`config.mk`:
```
export PLATFORM = ihp-sg13g2
export DESIGN_NAME = des_key_sched_seq_flat
export DESIGN_NICKNAME = d
export VERILOG_FILES = /design/src/rtl/des_key_sched_seq_if.sv /design/src/rtl/des_key_sched_seq.sv /design/src/flat_wrapper.sv
export SDC_FILE = /design/constraint.sdc
export NUM_CORES = 1
export LEC_CHECK = 0
export ABC_AREA = 1
export BUFFER_PORTS_ARGS = -buffer_cell sg13g2_buf_2
export CORE_ASPECT_RATIO = 1.4
export CORE_MARGIN = 24
export CORE_UTILIZATION = 60
export DETAILED_ROUTE_END_ITERATION = 16
export HOLD_SLACK_MARGIN = 0.08
export PLACE_DENSITY = 0.89
export SLEW_MARGIN = 20
export SYNTH_ARGS = -nofsm -noshare
export SYNTH_HDL_FRONTEND = slang
export SYNTH_SLANG_ARGS = --single-unit
```
`constraint.sdc`:
```
create_clock -name i_clk -period 2.2 [get_ports i_clk]
set_input_delay 0 -clock i_clk [delete_from_list [all_inputs] [get_ports i_clk]]
set_output_delay 0 -clock i_clk [all_outputs]
set_load 0.05 [all_outputs]
```
`src/rtl/des_key_sched_seq_if.sv`:
```
// DES round-key sequencer bus: start/key request
// and the valid/ready round-key stream.
interface des_key_sched_seq_if;
    logic        i_start;
    logic        i_decrypt;
    logic [55:0] i_key;
    logic        i_abort;
    logic        i_ready;
    logic [55:0] o_round_key;
    logic [3:0]  o_round;
    logic        o_valid;
    logic        o_busy;
    logic        o_done;

    modport master (
        output i_start,
        output i_decrypt,
        output i_key,
        output i_abort,
        output i_ready,
        input  o_round_key,
        input  o_round,
        input  o_valid,
        input  o_busy,
        input  o_done
    );

    modport slave (
        input  i_start,
        input  i_decrypt,
        input  i_key,
        input  i_abort,
        input  i_ready,
        output o_round_key,
        output o_round,
        output o_valid,
        output o_busy,
        output o_done
    );
endinterface

```
`src/rtl/des_key_sched_seq.sv`:
```
// Sequential DES round-key sequencer: emits the 16
// rotated C||D keys (pre-PC-2), one per handshake.
module des_key_sched_seq (
    input  logic                 i_clk,
    input  logic                 i_rst_n,
    des_key_sched_seq_if.slave   bus
);
    typedef enum logic {
        S_IDLE,
        S_ACTIVE
    } state_t;

    state_t      state_q, state_d;
    logic        dec_q, dec_d;
    logic [55:0] key_q, key_d;
    logic [3:0]  round_q, round_d;
    logic        valid_q, valid_d;
    logic        busy_q, busy_d;
    logic        done_q, done_d;

    logic [3:0]  nxt_round;
    logic        two;

    // Rotate both 28-bit halves left by 1 or 2.
    function automatic logic [55:0] rotl(
        input logic [55:0] k,
        input logic        by2
    );
        logic [27:0] c;
        logic [27:0] d;
        c = k[55:28];
        d = k[27:0];
        if (by2)
            return {c[25:0], c[27:26], d[25:0], d[27:26]};
        return {c[26:0], c[27], d[26:0], d[27]};
    endfunction

    // Rotate both 28-bit halves right by 1 or 2.
    function automatic logic [55:0] rotr(
        input logic [55:0] k,
        input logic        by2
    );
        logic [27:0] c;
        logic [27:0] d;
        c = k[55:28];
        d = k[27:0];
        if (by2)
            return {c[1:0], c[27:2], d[1:0], d[27:2]};
        return {c[0], c[27:1], d[0], d[27:1]};
    endfunction

    // Amount for the next round; rounds 1, 8, 15 step
    // by one in both directions, all others by two.
    always_comb begin
        nxt_round = round_q + 4'd1;
        two = !((nxt_round == 4'd1) ||
                (nxt_round == 4'd8) ||
                (nxt_round == 4'd15));
    end

    // Next-state and next-output logic.
    always_comb begin
        state_d = state_q;
        dec_d   = dec_q;
        key_d   = key_q;
        round_d = round_q;
        valid_d = valid_q;
        busy_d  = busy_q;
        done_d  = 1'b0;
        unique case (state_q)
            S_IDLE: begin
                if (bus.i_start && !bus.i_abort) begin
                    dec_d   = bus.i_decrypt;
                    key_d   = bus.i_decrypt ? bus.i_key
                                            : rotl(bus.i_key, 1'b0);
                    round_d = 4'd0;
                    valid_d = 1'b1;
                    busy_d  = 1'b1;
                    state_d = S_ACTIVE;
                end
            end
            S_ACTIVE: begin
                if (bus.i_abort) begin
                    state_d = S_IDLE;
                    valid_d = 1'b0;
                    busy_d  = 1'b0;
                    round_d = 4'd0;
                end else if (valid_q && bus.i_ready) begin
                    if (round_q == 4'd15) begin
                        state_d = S_IDLE;
                        valid_d = 1'b0;
                        busy_d  = 1'b0;
                        done_d  = 1'b1;
                    end else begin
                        round_d = nxt_round;
                        key_d   = dec_q ? rotr(key_q, two)
                                        : rotl(key_q, two);
                    end
                end
            end
            default: state_d = S_IDLE;
        endcase
    end

    // State and registered outputs.
    always_ff @(posedge i_clk or negedge i_rst_n) begin
        if (!i_rst_n) begin
            state_q <= S_IDLE;
            dec_q   <= 1'b0;
            key_q   <= '0;
            round_q <= '0;
            valid_q <= 1'b0;
            busy_q  <= 1'b0;
            done_q  <= 1'b0;
        end else begin
            state_q <= state_d;
            dec_q   <= dec_d;
            key_q   <= key_d;
            round_q <= round_d;
            valid_q <= valid_d;
            busy_q  <= busy_d;
            done_q  <= done_d;
        end
    end

    assign bus.o_round_key = key_q;
    assign bus.o_round     = round_q;
    assign bus.o_valid     = valid_q;
    assign bus.o_busy      = busy_q;
    assign bus.o_done      = done_q;
endmodule

```
`src/flat_wrapper.sv`:
```
// flat-port wrapper written by rule: the top's interface ports become plain ports
module des_key_sched_seq_flat 
  (i_clk, i_rst_n, bus_i_start, bus_i_decrypt, bus_i_key, bus_i_abort, bus_i_ready, bus_o_round_key, bus_o_round, bus_o_valid, bus_o_busy, bus_o_done);
  des_key_sched_seq_if bus_i ();
  input  logic i_clk;
  input  logic i_rst_n;
  input wire logic [$bits(bus_i.i_start)-1:0] bus_i_start;
  input wire logic [$bits(bus_i.i_decrypt)-1:0] bus_i_decrypt;
  input wire logic [$bits(bus_i.i_key)-1:0] bus_i_key;
  input wire logic [$bits(bus_i.i_abort)-1:0] bus_i_abort;
  input wire logic [$bits(bus_i.i_ready)-1:0] bus_i_ready;
  output wire logic [$bits(bus_i.o_round_key)-1:0] bus_o_round_key;
  output wire logic [$bits(bus_i.o_round)-1:0] bus_o_round;
  output wire logic [$bits(bus_i.o_valid)-1:0] bus_o_valid;
  output wire logic [$bits(bus_i.o_busy)-1:0] bus_o_busy;
  output wire logic [$bits(bus_i.o_done)-1:0] bus_o_done;
  assign bus_i.i_start = bus_i_start;
  assign bus_i.i_decrypt = bus_i_decrypt;
  assign bus_i.i_key = bus_i_key;
  assign bus_i.i_abort = bus_i_abort;
  assign bus_i.i_ready = bus_i_ready;
  assign bus_o_round_key = bus_i.o_round_key;
  assign bus_o_round = bus_i.o_round;
  assign bus_o_valid = bus_i.o_valid;
  assign bus_o_busy = bus_i.o_busy;
  assign bus_o_done = bus_i.o_done;
  des_key_sched_seq u_core (.i_clk(i_clk), .i_rst_n(i_rst_n), .bus(bus_i));
endmodule
```
`ihp-sg13g2_excerpts/config.mk`:
```
# Some lines of ihp-sg13g2/config.mk
# The design's config.mk overrides what is set with ?=.
export DONT_USE_CELLS += \
sg13g2_lgcp_1 \
sg13g2_sighold \
sg13g2_slgcp_1 \
sg13g2_dfrbp_2
export IO_PLACER_V ?= Metal2
export IO_PLACER_H ?= Metal3
export CORE_MARGIN ?= 17.5
export PLACE_DENSITY ?= 0.65
export MIN_ROUTING_LAYER    ?= Metal2
export MAX_ROUTING_LAYER    ?= Metal5
```
`ihp-sg13g2_excerpts/tech.lef`:
```
# Some lines of ihp-sg13g2/lef/sg13g2_tech.lef
LAYER Metal1
  TYPE ROUTING ;
  DIRECTION HORIZONTAL ;
  PITCH 0.42 ;
  WIDTH 0.16 ;
END Metal1
LAYER Metal2
  TYPE ROUTING ;
  DIRECTION VERTICAL ;
  PITCH 0.48 ;
  WIDTH 0.20 ;
END Metal2
LAYER Metal3
  TYPE ROUTING ;
  DIRECTION HORIZONTAL ;
  PITCH 0.42 ;
  WIDTH 0.20 ;
END Metal3
LAYER Metal4
  TYPE ROUTING ;
  DIRECTION VERTICAL ;
  PITCH 0.48 ;
  WIDTH 0.20 ;
END Metal4
LAYER Metal5
  TYPE ROUTING ;
  DIRECTION HORIZONTAL ;
  PITCH 0.42 ;
  WIDTH 0.20 ;
END Metal5
# Some lines of ihp-sg13g2/lef/sg13g2_stdcell.lef
SITE CoreSite
  CLASS CORE ;
  SIZE 0.48 BY 3.78 ;
END CoreSite
```
`ihp-sg13g2_excerpts/setRC.tcl`:
```
# Some lines of ihp-sg13g2/setRC.tcl
# Resistance in kohm and capacitance in pF, per um of wire. Final timing uses extracted values instead.
set_layer_rc -layer Metal2 -resistance 2.53519E-03 -capacitance 1.69121E-04
set_layer_rc -layer Metal3 -resistance 1.54329E-03 -capacitance 1.82832E-04
set_layer_rc -layer Metal4 -resistance 6.31424E-04 -capacitance 1.66454E-04
set_layer_rc -layer Metal5 -resistance 6.84051E-04 -capacitance 8.57431E-05
set_wire_rc -signal -resistance 2.07259E-03 -capacitance 1.73072E-04
set_wire_rc -clock -resistance 2.48603E-03 -capacitance 1.44812E-04
```
`ihp-sg13g2_excerpts/cells.lib`:
```
/* An excerpt, not the whole library; the values are those that the flow read. Cells: for some kinds
   of gate, the type with the most instances after synthesis of the first run. Some cells of the
   worst setup path after layout of the first run are included. Delay tables are given for some arcs
   of that path, cut to the rows and columns near its slews and loads. The other tables are samples,
   cut to their first index points. Other cells, attributes and tables are omitted. */
/* ihp-sg13g2/lib/sg13g2_stdcell_typ_1p20V_25C.lib */
library (sg13g2_stdcell_typ_1p20V_25C) {
  delay_model : table_lookup;
  capacitive_load_unit (1,pf);
  leakage_power_unit : "1pW";
  time_unit : "1ns";
  voltage_unit : "1V";
  input_threshold_pct_fall : 50;
  input_threshold_pct_rise : 50;
  nom_temperature : 25;
  nom_voltage : 1.2;
  output_threshold_pct_fall : 50;
  output_threshold_pct_rise : 50;
  slew_lower_threshold_pct_fall : 20;
  slew_lower_threshold_pct_rise : 20;
  slew_upper_threshold_pct_fall : 80;
  slew_upper_threshold_pct_rise : 80;
  operating_conditions (sg13g2_stdcell_typ_1p20V_25C) {
    process : 1;
    temperature : 25;
    voltage : 1.2;
  }
  lu_table_template (TIMING_DELAY_7x7ds1) {
    variable_1 : input_net_transition;
    variable_2 : total_output_net_capacitance;
  }
  power_lut_template (passive_POWER_7x1ds1) {
    variable_1 : input_transition_time;
  }
  cell (sg13g2_a21oi_1) {
    area : 9.072;
    cell_leakage_power : 114.477;
    pin (Y) {
      direction : "output";
      function : "!((A1*A2)+B1)";
      timing () {
        related_pin : "A1";
        timing_sense : negative_unate;
        timing_type : combinational;
        cell_rise (TIMING_DELAY_7x7ds1) {
          index_1 ("0.0186, 0.0966");
          index_2 ("0.001, 0.0234");
          values ( \
            "0.0469102, 0.178703", \
            "0.0726478, 0.211162" \
          );
        }
      }
    }
    pin (A1) {
      direction : "input";
      capacitance : 0.00301392;
    }
    pin (A2) {
      direction : "input";
      capacitance : 0.00304949;
    }
    pin (B1) {
      direction : "input";
      capacitance : 0.00287829;
    }
  }
  cell (sg13g2_buf_1) {
    area : 7.2576;
    pin (X) {
      direction : "output";
      function : "A";
      timing () {
        related_pin : "A";
        timing_sense : positive_unate;
        timing_type : combinational;
        cell_rise (TIMING_DELAY_7x7ds1) {
          index_1 ("0.0966, 0.174, 0.3294");
          index_2 ("0.0234, 0.039, 0.0648");
          values ( \
            "0.149228, 0.192875, 0.26469", \
            "0.170779, 0.214343, 0.286279", \
            "0.202704, 0.246186, 0.317797" \
          );
        }
      }
    }
    pin (A) {
      direction : "input";
      capacitance : 0.00226339;
    }
  }
  cell (sg13g2_dfrbpq_1) {
    area : 48.9888;
    cell_leakage_power : 510.516;
    pin (Q) {
      direction : "output";
      function : "IQ";
      timing () {
        related_pin : "CLK";
        timing_sense : non_unate;
        timing_type : rising_edge;
        cell_fall (TIMING_DELAY_7x7ds1) {
          index_1 ("0.0186, 0.0966, 0.174");
          index_2 ("0.001, 0.0234, 0.039");
          values ( \
            "0.154285, 0.209118, 0.243731", \
            "0.191894, 0.246853, 0.281603", \
            "0.217177, 0.272107, 0.306819" \
          );
        }
      }
    }
    pin (CLK) {
      direction : "input";
      capacitance : 0.00276968;
      internal_power () {
        rise_power (passive_POWER_7x1ds1) {
          index_1 ("0.0186, 0.0966");
          values ( \
            "0.0110468, 0.0106605" \
          );
        }
      }
    }
    pin (D) {
      direction : "input";
      capacitance : 0.00141962;
    }
    pin (RESET_B) {
      direction : "input";
      capacitance : 0.00508666;
    }
    ff (IQ,IQN) {
      clear : "RESET_B'";
      clocked_on : "CLK";
      next_state : "D";
    }
  }
  cell (sg13g2_nand2_2) {
    area : 10.8864;
    pin (Y) {
      direction : "output";
      function : "!(A*B)";
      timing () {
        related_pin : "A";
        timing_sense : negative_unate;
        timing_type : combinational;
        cell_rise (TIMING_DELAY_7x7ds1) {
          index_1 ("0.3294, 0.6408");
          index_2 ("0.001, 0.0468");
          values ( \
            "0.0586559, 0.215349", \
            "0.0700427, 0.290943" \
          );
        }
      }
    }
    pin (A) {
      direction : "input";
      capacitance : 0.00559162;
    }
    pin (B) {
      direction : "input";
      capacitance : 0.00571313;
    }
  }
  cell (sg13g2_nand3_1) {
    area : 9.072;
    cell_leakage_power : 87.1848;
    pin (Y) {
      direction : "output";
      function : "!(A*B*C)";
    }
    pin (A) {
      direction : "input";
      capacitance : 0.00287977;
    }
    pin (B) {
      direction : "input";
      capacitance : 0.00300949;
    }
    pin (C) {
      direction : "input";
      capacitance : 0.00297917;
    }
  }
  cell (sg13g2_nor2_1) {
    area : 7.2576;
    cell_leakage_power : 82.9235;
    pin (Y) {
      direction : "output";
      function : "!(A+B)";
    }
    pin (A) {
      direction : "input";
      capacitance : 0.00304068;
    }
    pin (B) {
      direction : "input";
      capacitance : 0.00291906;
    }
  }
  cell (sg13g2_o21ai_1) {
    area : 9.072;
    cell_leakage_power : 126.64;
    pin (Y) {
      direction : "output";
      function : "!((A1+A2)*B1)";
    }
    pin (A1) {
      direction : "input";
      capacitance : 0.00337155;
    }
    pin (A2) {
      direction : "input";
      capacitance : 0.0033406;
    }
    pin (B1) {
      direction : "input";
      capacitance : 0.00320963;
    }
  }
}
```
; ---- Use of the excerpt's cells after synthesis of the first run
[synth_cell_usage]
columns = cell_type, count, total_area_um2
row1 = nand3_1, 228, 2068.4
row2 = nor2_1, 122, 885.4
row3 = a21oi_1, 115, 1043.3
row4 = dfrbpq_1, 64, 3135.3
row5 = o21ai_1, 61, 553.4
row6 = nand2_2, 42, 457.2
row7 = buf_1, 25, 181.4
row8 = other types (11), 115, 1202.9
row9 = all cells, 772, 9527.4

; ---- Worst setup path after layout of the first run, arc by arc
; Extracted parasitics: loads include the wires, and delays are computed at the effective capacitance, not at the whole load.
[layout_launch]
path_type = flip-flop to flip-flop
launch_clk_at_ns = 0.2973
[layout_arcs]
columns = cell_type, arc, edges, input_wire_delay_ns, input_transition_ns, fanout, load_pF, arc_delay_ns, out_arrival_ns
row1 = dfrbpq_1, CLK to Q, rise to fall, 0.0000, 0.0276, 6, 0.0273, 0.2220, 0.5193
row2 = nand3_1, C to Y, fall to rise, 0.0002, 0.0892, 3, 0.0164, 0.1113, 0.6307
row3 = nand3_1, B to Y, rise to fall, 0.0002, 0.0923, 8, 0.0408, 0.3242, 0.9551
row4 = nand2_2, A to Y, fall to rise, 0.0016, 0.3477, 6, 0.0284, 0.1553, 1.1121
row5 = buf_1, A to X, rise to rise, 0.0002, 0.1312, 7, 0.0403, 0.2056, 1.3178
row6 = buf_1, A to X, rise to rise, 0.0010, 0.1696, 8, 0.0578, 0.2650, 1.5838
row7 = nand2_2, A to Y, rise to fall, 0.0012, 0.2400, 2, 0.0098, 0.0984, 1.6835
row8 = nand3_1, A to Y, fall to rise, 0.0002, 0.0731, 1, 0.0061, 0.0596, 1.7433
row9 = nand3_1, B to Y, rise to fall, 0.0001, 0.0614, 1, 0.0056, 0.0964, 1.8397
row10 = a21oi_1, A1 to Y, fall to rise, 0.0001, 0.0792, 1, 0.0064, 0.0999, 1.9397
[layout_path_end]
t_arrival_ns = 1.9397
t_required_ns = 2.3594
slack_ns = 0.4197

==> metrics.csv, run 1 <==
metric,value,unit
status,"complete, but fails checks",
violations,fanout limit,
reg2reg_to,u_core.bus.o_round_key[33],
mostFrequentLayoutCells,"nand3_1, buf_2, nor2_1, a21oi_1, buf_1",
irDropWorstVdd,11.5,mV
fin_total_pwr,9.14,mW
clkTransAtPathRegs,30,ps
maxCapViolations,0,
synth_nets,834,
rrSetupSlack,420,ps
p_leak,282,nW
fin_crit,1780,ps
critPathLaunchType,register,
avgRoutedWirePerCell,27.3,um
vias_per_cell,6.80,
yosysUniqueCellTypes,18,
holdPathStages,5,
nNetsFinal,1087,
overflow,0,
diodes,0,
drv_fanout,1,
rsz0062_at_grt,no,
io_buffers,124,
finClkSkew,9.13,ps
die_x,155,um
num_tap_cells,0,
rows,38,
grt_pass1_vias,6467,
cts_tree,done,
ys_warn_count,1,
cts_setup_buffers,0,
required,2360,ps
clockBufferDepth,2,
fin_tns_setup,0,ps
setup_slack,420,ps
pwr_density_cell,731,nW/um2
drive_gt1_share,18.6,%
antenna_left,0,
min_to,u_core.bus.o_round_key[33],
track_usage,12.5,%
timing.final.hold_violations,0,
io-pin-count,125,
multi_input_area,5250,um2
grt_start_max_net_pins,17,
ys_ff_latch,64,
fin_util,82.1,%
clock-sinks,64,
initial_utilization,62.5,%
antenna_found_initial,0,
seqCellArea,3140,um2
whs,106,ps
dr.pass1.iters,5,
hp-class,in2reg,
fp.dieH,197,um
arrival,1940,ps
dp_slack,520,ps
routed_wl,27.9,mm
critPathMaxFanout,8,
gp_congestion,0.546,
hp-start,bus_i_key[32],
clock-root-buffer,buf_8,
area_growth,31.3,%
drc_errors,0,
grt_pass1_wl,43.8,mm
slew_headroom,86.1,%
path_class,reg2reg,
cp-end-kind,register,
worst_pin_slew,348,ps
ys_seq_area_share,32.9,%
h-tree-depth,4,
timing.rr.start,u_core.bus.o_round[1],
clock_latency,300,ps
drv_slew,0,
dp_hpwl,19.9,mm
reg2reg_depth,9,
vias,6960,
mostFrequentLayoutCell,nand3_1,
fmax,562,MHz
drt-initial-drc-count,633,
numCtsBuffers,17,
dieArea,30500,um2
setup_viol,0,
cts_resized,0,
netlist_instances,772,
synth.cell_area,9530,um2
design.core.area,15200,um2
syn_avg_cell_area,12.3,um2
fillCellCount,615,
finalCritPeriodShare,80.9,%
## flip-flops by register name (all words and copies together) (netlist names)
signal and count:
u_core.bus.o_valid 1, u_core.bus.o_round 4, u_core.bus.o_round_key 56, u_core.bus.o_done 1, u_core.dec_q 1, u_core.state_q 1
## power breakdown
part / internal, mW / switching, mW / total [mW]
Sequential: 2.32 / 0.428 / 2.75
Combinational: 1.62 / 3.26 / 4.88
Clock: 1.09 / 0.419 / 1.50
Total: 5.03 / 4.11 / 9.14
## synth_stat cells (all sizes together)
| cell type | n | area [um2] |
|---|---|---|
| nand3b | 1 | 12.7 |
| nand3 | 228 | 2070 |
| nand2b | 1 | 14.5 |
| a21oi | 115 | 1040 |
| dfrbpq | 64 | 3140 |
| a22oi | 1 | 10.8 |
| o21ai | 61 | 553 |
| nor2 | 123 | 896 |
| buf | 70 | 925 |
| nand2 | 68 | 646 |
| inv | 40 | 221 |
## how the worst max path moves through the flow
stage | startpoint | to | cells after the start
6_report | u_core.bus.o_round[1] | u_core.bus.o_round_key[33] | 9
3_5_place_dp | u_core.bus.o_round[1] | u_core.bus.o_round_key[34] | 9
3_3_place_gp | u_core.bus.o_round[1] | u_core.bus.o_round_key[49] | 9
2_1_floorplan | u_core.bus.o_round[1] | u_core.bus.o_round_key[6] | 10
5_1_grt | u_core.bus.o_round[1] | u_core.bus.o_round_key[33] | 9
4_1_cts | u_core.bus.o_round[1] | u_core.bus.o_round_key[33] | 9
## metrics by stage
stage          instance area, um2  cells
2_1_floorplan                9530    772
3_3_place_gp                10500    927
3_5_place_dp                10500    927
4_1_cts                     12500   1023
5_1_grt                     12500   1023
6_report                    12500   1023
## critical path: stages (launching register included)
cell and delay [ps]:
dfrbpq_1 220, nand3_1 110, nand3_1 320, nand2_2 160, buf_1 210, buf_1 270, nand2_2 100, nand3_1 60
nand3_1 100, a21oi_1 100
## logic make-up (layout without fill, tap and decap cells)
logic type      after synthesis  after routing  synth area share (%)
simple gates                421            421                  38.2
compound gates              177            177                  16.9
buf+inv                     110            361                  12.0
flops                        64             64                  32.9
## area by class of cell
| class | instances | share of cell area, % |
|---|---|---|
| clock buffers | 17 | 5.99 |
| multi-input cells | 598 | 41.9 |
| repair buffers | 304 | 25.2 |
| flip-flops and latches | 64 | 25.1 |
| inverters | 40 | 1.77 |
## per-layer routing
| layer | global-route usage, % | vias up | wire length (um) |
|---|---|---|---|
| Metal1 | - | 3212 | - |
| Metal2 | 35.1 | 3164 | 14400 |
| Metal3 | 15.6 | 567 | 10200 |
| Metal4 | 1.63 | 17 | 3280 |
| Metal5 | 0 | - | 86 |
## timing repair
| item | 4_1_cts | 5_1_grt |
|---|---|---|
| endpoints found under the setup margin | 0 | 0 |
| hold buffers | 79 | 0 |
| hold endpoints to repair | 66 | 0 |
Note: power is estimated with default switching activity, not from simulation.
==> run 2: changes to the inputs <==
--- a/config.mk
+++ b/config.mk
@@ -9,10 +9,10 @@
 export BUFFER_PORTS_ARGS = -buffer_cell sg13g2_buf_2
 export CORE_ASPECT_RATIO = 1.4
 export CORE_MARGIN = 24
-export CORE_UTILIZATION = 60
+export CORE_UTILIZATION = 57
 export DETAILED_ROUTE_END_ITERATION = 16
 export HOLD_SLACK_MARGIN = 0.08
-export PLACE_DENSITY = 0.89
+export PLACE_DENSITY = 0.85
 export SLEW_MARGIN = 20
 export SYNTH_ARGS = -nofsm -noshare
 export SYNTH_HDL_FRONTEND = slang
==> constraint.sdc (replaced) <==
create_clock -name i_clk -period 1.66 [get_ports i_clk]
set_input_delay 0 -clock i_clk [delete_from_list [all_inputs] [get_ports i_clk]]
set_output_delay 0 -clock i_clk [all_outputs]
set_load 0.05 [all_outputs]
==> run 2 against run 1 <==
Net effect:
- the flow still finishes with violations (fanout limit)
- power rose by 33%
- register-to-register slack got worse by 290 ps
- combinational power up 34%
- first-iteration DRC count shrank 7.3%
- clock power grew 33%
- largest cell class unchanged
- wire length is 0.33% higher
- final cell count up 1.7%
- critical path type unchanged
- largest power group unchanged
- design area grew 1.5%
- via count shrank 0.59%
- critical path depth shrank 1
- count of clock-buffer cells in the layout did not move
- sequential share of layout area down 0.38 points
==> metrics.csv, run 2 (synthesized netlist as in run 1, its figures left out) <==
metric,value,unit,change
status,"complete, but fails checks",,
violations,fanout limit,,
arrival,1700,ps,-240 ps
h-tree-depth,4,,unchanged
gp_congestion,0.537,,-1.7%
drv_fanout,1,,unchanged
fin_crit,1530,ps,-249 ps
mostFrequentLayoutCell,nand3_1,,
vias_per_cell,6.65,,-2.2%
drc_errors,0,,unchanged
nNetsFinal,1104,,+1.6%
p_comb_share,53.6,%,+0.2 points
maxCapViolations,0,,unchanged
dp_hpwl,20.3,mm,+1.8%
cp-startpoint,u_core.state_q,,
area_growth,33.3,%,
irDropWorstVdd,11.0,mV,-3.8%
grt_pass1_wl,43.2,mm,-1.4%
clkTransAtPathRegs,30,ps,about the same
num_tap_cells,0,,unchanged
clock_latency,300,ps,about the same
hp-class,in2reg,,
cp-end-kind,register,,
vias,6919,,-0.59%
min_to,u_core.bus.o_round_key[19],,
clock-sinks,64,,unchanged
design.core.area,16100,um2,+5.4%
required,1830,ps,-530 ps
multi_input_area,5250,um2,unchanged
pwr_density_cell,961,nW/um2,+31%
p_sw_share,44.8,%,-0.17 points
critPathMaxStageDelay,420,ps,+100 ps
rrSetupSlack,130,ps,-290 ps
drv_slew,0,,unchanged
avgRoutedWirePerCell,27.0,um,-1.3%
hp-start,bus_i_decrypt,,
p_sw,5.46,mW,+33%
cts_setup_buffers,0,,unchanged
grt_start_max_net_pins,17,,unchanged
die_x,157,um,+1.8%
cts_tree,done,,
mostFrequentLayoutCells,"nand3_1, buf_2, nor2_1, a21oi_1, buf_1",,
seqCellArea,3140,um2,unchanged
clkPwrFrac,16.3,%,-0.2 points
crit_top_cell,a21oi_1,,
io_buffers,124,,unchanged
critPathMaxFanout,8,,unchanged
track_usage,12.0,%,-0.44 points
finalInstanceArea,12700,um2,+1.5%
finalCritPeriodShare,92.3,%,+11 points
holdPathStages,5,,unchanged
diodes,0,,unchanged
overflow,0,,unchanged
place_area,10600,um2,+1.0%
fin_tns_setup,0,ps,unchanged
reg2reg_depth,8,,-1
p_leak,328,nW,+16%
drive_gt1_share,19.2,%,+0.66 points
finClkSkew,9.17,ps,+0.0388 ps
cp_cell_sequence,inv_2 > buf_2 > buf_1 > o21ai_1 > a21oi_1 > dlygate4sd3_1 > nor2_1 > a21oi_1,,
whs,176,ps,+70.0 ps
fmax,653,MHz,+16%
fin_total_pwr,12.2,mW,+33%
fillCellCount,656,,+6.7%
fp.dieH,201,um,+2.0%
reg2reg_to,u_core.bus.o_round_key[35],,
clockBufferDepth,2,,unchanged
slew_headroom,90.2,%,+4.1 points
rows,39,,+2.6%
drt-initial-drc-count,587,,-7.3%
timing.final.hold_violations,0,,unchanged
dieArea,31600,um2,+3.8%
path_class,reg2reg,,
rsz0062_at_grt,no,,
antenna_found_initial,0,,unchanged
power_frac_seq,30.1,%,about the same
setup_viol,0,,unchanged
antenna_left,0,,unchanged
slowest_stage,dlygate4sd3_1,,
timing.rr.start,u_core.state_q,,
largest_reg_flops,56,,unchanged
routed_wl,28.0,mm,+0.33%
critPathLaunchType,register,,
numCtsBuffers,17,,unchanged
initial_utilization,59.3,%,-3.2 points
dr.pass1.iters,5,,unchanged
worst_pin_slew,245,ps,-102 ps
p_int,6.74,mW,+34%
clock-root-buffer,buf_8,,
grt_pass1_vias,6304,,-2.5%
io-pin-count,125,,unchanged
-- run 2: changes by cell type in the layout (fill, tap and decap cells not counted), sizes merged --
cell         before  now
dlygate4sd3      79   84
buf             242  254
-- run 2: worst max-delay path by stage --
stage	depth (start not counted)	slack [ps]	endpoint
after floorplan	10	390	u_core.bus.o_round_key[6]
after global placement	9	310	u_core.bus.o_round_key[45]
after detailed placement	9	220	u_core.bus.o_round_key[48]
after CTS	8	190	u_core.bus.o_round_key[31]
after global routing	8	10	u_core.bus.o_round_key[21]
final	8	130	u_core.bus.o_round_key[35]
-- run 2: final cells by class --
cell class / count / share of cell area, %
repair buffers: 321 / 26.4
multi-input cells: 598 / 41.3
inverters: 40 / 1.74
clock buffers: 17 / 5.90
flip-flops and latches: 64 / 24.7
-- run 2: power by group through the flow --
stage	registers [mW]	logic, mW	clock network (mW)
after floorplan	4.60	3.83	0
after global placement	3.63	5.85	0
after detailed placement	3.66	6.02	0
after CTS	3.65	6.37	2.01
after global routing	3.75	7.07	2.07
final	3.67	6.54	1.99
-- run 2: critical path, delay by kind of cell, from the launching register on --
kind | cells | cell delay [ps]
buffers and inverters | 4 | 830
flip-flops | 1 | 270
AO/OA/AOI/OAI | 3 | 190
AND/OR/NAND/NOR | 1 | 100
-- run 2: per-stage QoR --
step	cells	utilization, %	worst slack (ps)
4_1_cts	1040	79.0	188
3_3_place_gp	939	65.8	315
3_5_place_dp	939	65.8	224
2_1_floorplan	772	-	390
6_report	1040	79.0	129
5_1_grt	1040	79.0	10.6
-- run 2: routing by layer --
metal   global-route usage [%]  vias to the layer above  wire length [um]
Metal1                       -                     3242                 -
Metal2                    33.6                     3194             14700
Metal4                    1.03                        7              2790
Metal5                       0                        -                24
Metal3                    15.6                      476             10600
-- run 2: what timing repair did --
action                                  in CTS  in global routing
endpoints found under the setup margin       0                  2
resized for setup                            0                  2
endpoints found under the hold margin       66                  0
hold buffers                                84                  0
==> run 3: changes to the inputs <==
--- a/config.mk
+++ b/config.mk
@@ -9,10 +9,10 @@
 export BUFFER_PORTS_ARGS = -buffer_cell sg13g2_buf_2
 export CORE_ASPECT_RATIO = 1.4
 export CORE_MARGIN = 24
-export CORE_UTILIZATION = 57
+export CORE_UTILIZATION = 60
 export DETAILED_ROUTE_END_ITERATION = 16
 export HOLD_SLACK_MARGIN = 0.08
-export PLACE_DENSITY = 0.85
+export PLACE_DENSITY = 0.87
 export SLEW_MARGIN = 20
 export SYNTH_ARGS = -nofsm -noshare
 export SYNTH_HDL_FRONTEND = slang
==> constraint.sdc (replaced) <==
create_clock -name i_clk -period 1.95 [get_ports i_clk]
set_input_delay 0 -clock i_clk [delete_from_list [all_inputs] [get_ports i_clk]]
set_output_delay 0 -clock i_clk [all_outputs]
set_load 0.05 [all_outputs]
==> run 3 against run 2 <==
Net effect:
- the flow still finishes with violations (fanout limit)
- clock skew decreased by 5.4 ps
- wire length rose by 1.5%
- final cell count down 1.3%
- highest routed layer unchanged
- non-clock buffer count fell by 13
- die area decreased by 3.6%
- hold slack got worse by 81 ps
==> metrics.csv, run 3 (synthesized netlist as in run 1, its figures left out) <==
metric,value,unit,change
io-pin-count,125,,unchanged
drv_slew,0,,unchanged
rows,38,,-2.6%
drive_gt1_share,18.4,%,-0.83 points
violations,fanout limit,,
fin_tns_setup,0,ps,unchanged
drt-initial-drc-count,688,,+17%
h-tree-depth,4,,unchanged
dr.pass1.iters,5,,unchanged
nNetsFinal,1091,,-1.2%
finalCritPeriodShare,92.7,%,+0.41 points
vias,7064,,+2.1%
largest_reg_flops,56,,unchanged
rsz0062_at_grt,no,,
io_buffers,124,,unchanged
clockBufferDepth,2,,unchanged
grtUsagemetal2,34.6,%,+1.0 points
grt-busiest-layer,Metal2,,
vias_per_cell,6.88,,+3.4%
setup_viol,0,,unchanged
p_sw_share,45.3,%,+0.54 points
cts_setup_buffers,0,,unchanged
antenna_found_initial,0,,unchanged
grt_start_max_net_pins,17,,unchanged
required,2110,ps,+280 ps
worst_pin_slew,266,ps,+20.2 ps
area_growth,31.5,%,
die_x,155,um,-1.8%
slew_headroom,89.4,%,-0.80 points
status,"complete, but fails checks",,
cp-end-kind,register,,
p_int,5.69,mW,-16%
maxCapViolations,0,,unchanged
numCtsBuffers,17,,unchanged
p_comb_share,53.7,%,about the same
overflow,0,,unchanged
clock-root-buffer,buf_8,,
timing.final.hold_violations,0,,unchanged
num_tap_cells,0,,unchanged
fmax,553,MHz,-15%
clkPwrFrac,16.4,%,about the same
fp.dieH,197,um,-1.9%
drv_fanout,1,,unchanged
diodes,0,,unchanged
arrival,1960,ps,+260 ps
hp-class,in2reg,,
avgRoutedWirePerCell,27.7,um,+2.8%
design.core.area,15200,um2,-5.1%
path_class,reg2reg,,
routed_wl,28.5,mm,+1.5%
multi_input_area,5250,um2,unchanged
grt.metal4_usage,2.58,%,+1.6 points
dieArea,30500,um2,-3.6%
seqCellArea,3140,um2,unchanged
mostFrequentLayoutCell,nand3_1,,
drc_errors,0,,unchanged
grt_pass1_wl,43.9,mm,+1.7%
antenna_left,0,,unchanged
gp_congestion,0.553,,+3.1%
fin_crit,1810,ps,+276 ps
critPathLaunchType,register,,
initial_utilization,62.5,%,+3.2 points
critPathMaxFanout,8,,unchanged
clock_latency,290,ps,about the same
mostFrequentLayoutCells,"nand3_1, buf_2, nor2_1, a21oi_1, buf_1",,
fillCellCount,613,,-6.6%
grt_pass1_vias,6391,,+1.4%
p_sw,4.71,mW,-14%
track_usage,12.6,%,+0.61 points
cts_tree,done,,
clock-sinks,64,,unchanged
use_metal3,15.8,%,+0.17 points
power_frac_seq,29.9,%,-0.2 points
pwr_density_cell,830,nW/um2,-14%
clkTransAtPathRegs,30,ps,about the same
irDropWorstVdd,21.0,mV,+91%
finClkSkew,3.79,ps,-5.38 ps
fin_total_pwr,10.4,mW,-15%
p_leak,279,nW,-15%
dp_hpwl,20.0,mm,-1.4%
## run 3: layer usage
layer | wire length, um | share of wire (%)
Metal3 | 10500 | 37
Metal5 | 66 | 0.23
Metal4 | 3780 | 13
Metal2 | 14100 | 49
## run 3: what timing repair did
item                      CTS  global route
resized for setup           0             0
hold endpoints to repair   64             0
hold buffers               79             0
## run 3: power by group through the flow
stage                     Clock (mW)  Combinational [mW]  Sequential [mW]
after floorplan                    0                3.26             3.91
after global placement             0                4.93             3.08
after detailed placement           0                5.09             3.10
after CTS                       1.72                5.39             3.09
after global routing            1.76                6.03             3.17
final                           1.71                5.58             3.11
## run 3: final timing paths
check,endpoint,slack [ps],startpoint,depth (start not counted)
min in group asynchronous,u_core.bus.o_round_key[33],350,i_rst_n,2
hold / removal,u_core.bus.o_round_key[26],100,bus_i_key[26],5
setup / recovery,u_core.bus.o_round_key[20],140,u_core.state_q,9
setup reg to reg,u_core.bus.o_round_key[20],140,u_core.state_q,9
max in group asynchronous,u_core.bus.o_round_key[17],1040,i_rst_n,4
hold reg to reg,u_core.bus.o_valid,320,u_core.bus.o_valid,2
## run 3: final cells by class
type / instances / share of cell area [%]
multi-input cells: 598 / 41.9
repair buffers: 308 / 25.4
flip-flops and latches: 64 / 25.0
clock buffers: 17 / 5.98
inverters: 40 / 1.77
## run 3: worst max-delay path: stages, from the launching register on
cell           delay, ps
dfrbpq_1             180
buf_1                180
inv_2                140
buf_1                230
buf_1                210
o21ai_1              100
a21oi_1              100
dlygate4sd3_1        390
nor2_1                40
a21oi_1              100
## run 3: stage by stage
step | utilization (%) | instances | hold WS (ps) | instance area (um2) | worst slack (ps)
floorplan | - | 772 | 97.0 | 9530 | 680
global route | 82.2 | 1027 | 116 | 12500 | 26.0
finish | 82.2 | 1027 | 95.1 | 12500 | 143
CTS | 82.2 | 1027 | 80.0 | 12500 | 213
detailed placement | 68.9 | 931 | 194 | 10500 | 367
global placement | 68.9 | 931 | 195 | 10500 | 485
